File: src/rtl/lane_pkg.sv
// Shared definitions for the four-lane packet arbiter: FSM state type,
// lane count, packet header tag field positions and default word width.
package lane_pkg;

    typedef enum logic {
        IDLE  = 1'b0,
        GRANT = 1'b1
    } arb_state_t;

    localparam int NUM_LANES      = 4;
    localparam int LANE_IDX_W     = 2;

    // Packet word layout: [34:32] header tag, [31:0] payload.
    localparam int DEFAULT_DATA_W = 35;
    localparam int TAG_LSB        = 32;
    localparam int TAG_MSB        = 34;
    localparam int TAG_W          = TAG_MSB - TAG_LSB + 1;
    localparam int PAYLOAD_W      = 32;

    // Width of each per-lane grant statistics counter.
    localparam int STATS_W        = 16;

    // Lane that follows the given one in round-robin order (wraps 3 -> 0).
    function automatic logic [LANE_IDX_W-1:0] next_lane(input logic [LANE_IDX_W-1:0] lane);
        return lane + LANE_IDX_W'(1);
    endfunction

endpackage

File: src/rtl/lane_arbiter_rr_pick.sv
// Round-robin picker: returns the first requesting lane found by searching
// upward from ptr and wrapping past the top lane. Purely combinational.
module rr_pick
    import lane_pkg::*;
(
    input  logic [NUM_LANES-1:0]  req,
    input  logic [LANE_IDX_W-1:0] ptr,
    output logic [LANE_IDX_W-1:0] winner,
    output logic                  any_req
);

    logic [LANE_IDX_W-1:0] idx;

    // Walk the offsets from farthest to nearest so the nearest requester wins.
    always_comb begin
        winner  = ptr;
        any_req = 1'b0;
        idx     = '0;
        for (int k = NUM_LANES - 1; k >= 0; k--) begin
            idx = ptr + LANE_IDX_W'(k);
            if (req[idx]) begin
                winner  = idx;
                any_req = 1'b1;
            end
        end
    end

endmodule

File: src/rtl/lane_arbiter.sv
// lane_arbiter: four-lane round-robin packet arbiter feeding one shared
// downstream buffer. A lane holds its grant for a whole packet; a packet
// longer than MAX_BEATS is cut with a forced end-of-packet on beat MAX_BEATS.
//
// Optional build macro LANE_ARBITER_STATS_EN adds the grant_count output
// (one saturating 16-bit grant-entry counter per lane).
//
// state | meaning
// ------+------------------------------------------------------------------
// IDLE  | no grant; outputs quiet; picks the round-robin winner if any lane
//       | requests and moves to GRANT on the next edge
// GRANT | granted lane's stream passes straight through to the output port;
//       | leaves on an accepted beat carrying out_last
module lane_arbiter
    import lane_pkg::*;
#(
    parameter int DATA_W    = DEFAULT_DATA_W,
    parameter int MAX_BEATS = 16
) (
    input  logic                        clk,
    input  logic                        reset,
    input  logic [NUM_LANES-1:0]        req_valid,
    input  logic [NUM_LANES*DATA_W-1:0] req_data,
    input  logic [NUM_LANES-1:0]        req_last,
    output logic [NUM_LANES-1:0]        req_ready,
    output logic                        out_valid,
    output logic [DATA_W-1:0]           out_data,
    output logic                        out_last,
    input  logic                        out_ready,
    output logic [LANE_IDX_W-1:0]       grant_lane,
    output logic                        busy
`ifdef LANE_ARBITER_STATS_EN
    ,
    output logic [NUM_LANES*STATS_W-1:0] grant_count
`endif
);

    // Beat counter only needs to reach MAX_BEATS-1: that beat is always the last.
    localparam int                CNT_W     = $clog2(MAX_BEATS);
    localparam logic [CNT_W-1:0]  LAST_BEAT = CNT_W'(MAX_BEATS - 1);

    arb_state_t             state_q;
    logic [LANE_IDX_W-1:0]  rr_ptr_q;
    logic [CNT_W-1:0]       beat_cnt_q;

    logic [LANE_IDX_W-1:0]  pick_lane;
    logic                   pick_any;
    logic                   forced;
    logic                   beat_acc;
    logic [DATA_W-1:0]      lane_word [NUM_LANES];

    rr_pick u_rr_pick (
        .req     (req_valid),
        .ptr     (rr_ptr_q),
        .winner  (pick_lane),
        .any_req (pick_any)
    );

    // Split the flat request bus into one word per lane.
    always_comb begin
        for (int n = 0; n < NUM_LANES; n++) begin
            lane_word[n] = req_data[n*DATA_W +: DATA_W];
        end
    end

    assign forced   = (beat_cnt_q == LAST_BEAT);
    assign beat_acc = out_valid & out_ready;

    // Zero-latency pass-through of the granted lane; everything quiet in IDLE.
    always_comb begin
        req_ready = '0;
        out_valid = 1'b0;
        out_data  = '0;
        out_last  = 1'b0;
        if (state_q == GRANT) begin
            out_valid             = req_valid[grant_lane];
            out_data              = lane_word[grant_lane];
            out_last              = req_last[grant_lane] | forced;
            req_ready[grant_lane] = out_ready;
        end
    end

    // Grant FSM with registered grant_lane/busy; a deasserted requester simply
    // stalls the grant, it never releases it.
    always_ff @(posedge clk or negedge reset) begin
        if (!reset) begin
            state_q    <= IDLE;
            rr_ptr_q   <= '0;
            beat_cnt_q <= '0;
            grant_lane <= '0;
            busy       <= 1'b0;
        end else begin
            case (state_q)
                IDLE: begin
                    if (pick_any) begin
                        state_q    <= GRANT;
                        grant_lane <= pick_lane;
                        busy       <= 1'b1;
                        beat_cnt_q <= '0;
                    end
                end
                GRANT: begin
                    if (beat_acc) begin
                        if (out_last) begin
                            state_q    <= IDLE;
                            busy       <= 1'b0;
                            rr_ptr_q   <= next_lane(grant_lane);
                            beat_cnt_q <= '0;
                        end else begin
                            beat_cnt_q <= beat_cnt_q + 1'b1;
                        end
                    end
                end
                default: begin
                    state_q <= IDLE;
                    busy    <= 1'b0;
                end
            endcase
        end
    end

`ifdef LANE_ARBITER_STATS_EN
    logic [NUM_LANES-1:0][STATS_W-1:0] grant_cnt_q;

    // Count grant entries per lane, holding at all-ones once saturated.
    always_ff @(posedge clk or negedge reset) begin
        if (!reset) begin
            grant_cnt_q <= '0;
        end else if (state_q == IDLE && pick_any && grant_cnt_q[pick_lane] != '1) begin
            grant_cnt_q[pick_lane] <= grant_cnt_q[pick_lane] + 1'b1;
        end
    end

    assign grant_count = grant_cnt_q;
`endif

endmodule

File: config.mk
export PLATFORM = asap7
export DESIGN_NAME = lane_arbiter
export DESIGN_NICKNAME = d
export VERILOG_FILES = /design/src/rtl/lane_pkg.sv /design/src/rtl/lane_arbiter_rr_pick.sv /design/src/rtl/lane_arbiter.sv
export SDC_FILE = /design/constraint.sdc
export NUM_CORES = 1
export LEC_CHECK = 0
export BUFFER_PORTS_ARGS = -buffer_cell BUFx2_ASAP7_75t_R
export CORE_AREA = 1 1 10.2 10.4
export CORNER = BC
export CTS_CLUSTER_DIAMETER = 10
export DETAILED_ROUTE_END_ITERATION = 7
export DIE_AREA = 0 0 11.2 11.4
export PLACE_DENSITY = 0.77
export SYNTH_ARGS = -nofsm -noshare
export SYNTH_HDL_FRONTEND = slang
export SYNTH_SLANG_ARGS = --single-unit
File: constraint.sdc
# times in ps, capacitances in fF
create_clock -name clk -period 190 [get_ports clk]
set_input_delay 57 -clock clk [delete_from_list [all_inputs] [get_ports clk]]
set_output_delay 57 -clock clk [all_outputs]
set_load 1 [all_outputs]
==> tab_implementation.tex <==
\begin{tabular}{lr}
\hline
Metric & Value \\
\hline
\multicolumn{2}{l}{\textbf{Run status}} \\
\quad Result of the run & complete, but fails checks \\
\quad Failing checks & negative setup slack \\
\multicolumn{2}{l}{\textbf{STA}} \\
\quad Fin. max-slew vios & 0 \\
\quad Setup Viol. Count Final & 50 \\
\quad Slew at the pin closest to its max-slew limit & 52.94 ps \\
\quad Worst clock skew on the final layout & 1.472 ps \\
\quad Maximum clock frequency & 3.765 GHz \\
\quad Final critical path time including I/O delays and setup & $\sim$270 ps \\
\quad Max-slew headroom at the worst pin & 83.46\% \\
\quad Number of hold violations in the final report & 0 \\
\quad Final worst-path cycle share & 139.8\% \\
\quad Setup repair after global routing missed its margin & true \\
\quad Final-layout setup total negative slack & -2924 ps \\
\quad Final Worst Setup Slack & -75.62 ps \\
\multicolumn{2}{l}{\textbf{Floorplan}} \\
\quad Number of core rows & 34 \\
\quad Core box area & 83.78 µm² \\
\quad I/O pin total & 195 \\
\quad Die X-Extent & 11.20 µm \\
\quad DIE AREA & between 100 and 150 µm² \\
\quad Height of the chip & 11.40 µm \\
\quad Starting Density & 38.50\% \\
\multicolumn{2}{l}{\textbf{Routing}} \\
\quad M2 routed wirelength after detailed routing & 369 µm \\
\quad Initial DRC count & 79 \\
\quad Final routed wire length divided by cell count & 1.933 µm \\
\quad Via count & 4001 \\
\quad M3 WL & around 550 µm \\
\quad Routed Antenna Nets & 0 \\
\quad Detailed-route DRC error count & 0 \\
\quad Average via count per standard cell & 6.371 \\
\quad Total length of routed M4 wires & 201 µm \\
\quad Number of detailed-routing iterations run before antenna repair & 2 \\
\quad Total wire length & 1.214 mm \\
\multicolumn{2}{l}{\textbf{Clock tree}} \\
\quad TritonCTS clock tree & done \\
\quad Clock tree sinks & 10 \\
\quad Worst-skew pair later-pin latency & 28 ps \\
\quad H-tree level count & 1 \\
\quad Total clock buffers created by CTS & 3 \\
\quad Clock root cell & BUFx2 \\
\quad Maximum root-to-sink buffer count & 2 \\
\quad Clock-pin slew on the worst setup and hold paths & 13 ps \\
\multicolumn{2}{l}{\textbf{GRT}} \\
\quad Via count of the first global-routing pass & around 3800 \\
\quad Total congestion overflow after global routing & 0 \\
\quad Overall fraction of global-route tracks in use & 10.46\% \\
\quad Global-route wire length before repair & 1.770 mm \\
\quad Pin count of the biggest net entering global routing & 41 \\
\multicolumn{2}{l}{\textbf{Logic synthesis}} \\
\quad Number of warning messages in the yosys log & 1 \\
\quad Commonest register cell after synthesis & DFFASRHQNx1 \\
\quad Synth Instances & 324 \\
\quad Async set or reset register ratio after synthesis & between 90\% and 100\% \\
\quad Synth area leader & AO21x1 \\
\quad Register bit total from synthesis & 10 \\
\quad Top cell types by occurrence after synthesis & AO21x1 (75), AND2x2 (74), OA211x2 (40) \\
\quad Library cell with the highest instance count after synthesis & AO21x1 \\
\quad Leading cell types by total area after synthesis & AO21x1 (20\%), AND2x2 (20\%), OA211x2 (14\%) \\
\quad Sequential-to-total area share from yosys stat & 11.75\% \\
\quad Post-Syn Area & 32.25 µm² \\
\quad Unique masters post-synth & 26 \\
\quad Syn\_area\_per\_cell & 0.09954 µm² \\
\quad Area share of the largest cell type after synthesis & between 20\% and 30\% \\
\multicolumn{2}{l}{\textbf{Power and ir drop}} \\
\quad Total power divided by cell area & 44830 nW/µm² \\
\quad Leakage dissipation & 40.29 nW \\
\quad Sw Ratio & 35.97\% \\
\quad Register share of total power & 5.5\% \\
\quad Fraction of power consumed by combinational cells & about 90\% \\
\quad Internal power & 0.001621 W \\
\quad Power Total & 0.002532 W \\
\quad Net switching power & 0.0009108 W \\
\quad Clock network fraction of design power & under 10\% \\
\quad Peak VDD IR & 12.60 mV \\
\multicolumn{2}{l}{\textbf{Layout}} \\
\quad Area of all placed cells without fillers & 56.48 µm² \\
\quad Area Overhead vs Synth & 75.14\% \\
\quad Total Nets Final & 713 \\
\quad Share of final-layout standard cells stronger than drive strength 1 & 75.36\% \\
\quad Antenna fix cells & 0 \\
\multicolumn{2}{l}{\textbf{Setup path}} \\
\quad Cell at the slowest stage of the critical path & DFFASRHQNx1 \\
\quad CP dominant cell by count & BUFx12f \\
\quad CP Max Fanout & 6 \\
\quad Delay of the slowest cell on the worst path & approximately 48 ps \\
\quad Kind of end point of the critical path & primary output \\
\quad Type of the worst setup path & flip-flop to primary output \\
\quad Cell-by-cell listing of the critical path & BUFx10 > INVx8 > BUFx12f > BUFx12f > AO21x1 > OR2x2 > OA211x2 > BUFx3 \\
\quad Startpoint kind of the worst setup timing path & flip-flop \\
\quad CP arrival & 209 ps \\
\quad Required time worst endpoint & 133 ps \\
\multicolumn{2}{l}{\textbf{Placed design}} \\
\quad Number of buffers added on ports & about 190 \\
\quad Cell area after placement & roughly 50 µm² \\
\quad Placer Congestion & 0.5393 \\
\quad Post-detail-place hpwl & 941.9 µm \\
\multicolumn{2}{l}{\textbf{Hold path}} \\
\quad Class of the most critical hold timing path & input pin to asynchronous set/reset pin \\
\multicolumn{2}{l}{\textbf{Job}} \\
\quad Max-cap violation count & 0 \\
\hline
\end{tabular}
worst paths after layout:
kind | from | end | slack, ps | cells past startpoint
setup / recovery | grant_lane[1] | out_data[17] | -76 | 8
hold / removal | reset | busy | 27 | 1
setup reg to reg | grant_lane[1] | beat_cnt_q[1] | -31 | 9
hold reg to reg | busy | busy | 40 | 1
max in group asynchronous | reset | rr_ptr_q[0] | 152 | 1
min in group clk | busy | busy | 40 | 1
per-layer routing:
metal	GRT usage, %	up-vias	share of wire (%)
M4	3.842	91	17
M2	22.03	1997	30
M7	0	-	0
M1	-	1586	-
M5	5.255	0	8.0
M6	0	0	0
M3	20.11	327	45
power by group through the flow:
stage               logic (W)  registers [W]  clock network (W)
floorplan             0.00139       0.000145                  0
global placement      0.00187       0.000138                  0
detailed placement    0.00188       0.000140                  0
CTS                   0.00202       0.000138          0.0000460
global route          0.00242       0.000143          0.0000483
finish                0.00235       0.000140          0.0000463
critical path: cells and delay by family (launching register included):
kind                   cells  cell delay, ps
buffers and inverters      5              74
flip-flops                 1              48
AO/OA/AOI/OAI              2              39
AND/OR/NAND/NOR            1              15
state kept, by name (all words and copies together) (netlist names):
| signal | cells |
|---|---|
| beat_cnt_q | 4 |
| grant_lane | 2 |
| rr_ptr_q | 2 |
| busy | 1 |
| state_q | 1 |
cell usage in the layout, fill, tap and decap left out, types with 4 or more instances in the layout:
cell / netlist / final
AND2x2: 74 / 62
BUFx2: 24 / 165
AO21x1: 75 / 75
OA211x2: 40 / 40
OR3x1: 6 / 6
BUFx12f: 0 / 11
NOR2x1: 8 / 7
OA21x2: 4 / 4
AND2x4: 0 / 12
INVx1: 14 / 13
DFFASRHQNx1: 10 / 10
BUFx3: 3 / 60
BUFx6f: 1 / 16
OR2x2: 38 / 38
AO22x1: 4 / 4
TIEHIx1: 1 / 10
layout make-up:
| class | instances | area [µm²] |
|---|---|---|
| flip-flops and latches | 10 | 3.791 |
| well taps | 68 | 1.983 |
| clock buffers | 3 | 0.2187 |
| tie cells | 10 | 0.4374 |
| fillers | 499 | 27.29 |
| repair buffers | 252 | 22.72 |
| multi-input cells | 270 | 26.56 |
| inverters | 15 | 0.7727 |
logic make-up (layout without fill, tap and decap cells):
kind of cell,after synthesis,count (layout),share of synthesized area [%]
compound gates,132,132,41.41
xor+xnor,1,1,0.4973
buf+inv,43,270,8.816
flops,10,10,11.75
other cells,1,10,0.1356
simple gates,137,137,37.39
metrics by stage:
step                      util (%)  worst slack (ps)  hold WS, ps  std cells
after detailed placement     60.08            -46.07        39.45        602
after global routing         67.42            -81.56        27.35        628
final                        67.42            -75.62        26.80        628
after CTS                    62.55            -75.00        27.72        613
after floorplan                  -            -15.78        37.10        333
after global placement       60.08            -44.73        38.47        602
what timing repair did:
action	in CTS	in global routing
hold buffers	0	0
setup buffers	6	12
resized for setup	25	77
gates cloned	2	5
endpoints found under the setup margin	50	50
pin swaps	15	20
No activity file was read; power rests on OpenSTA's default activity.
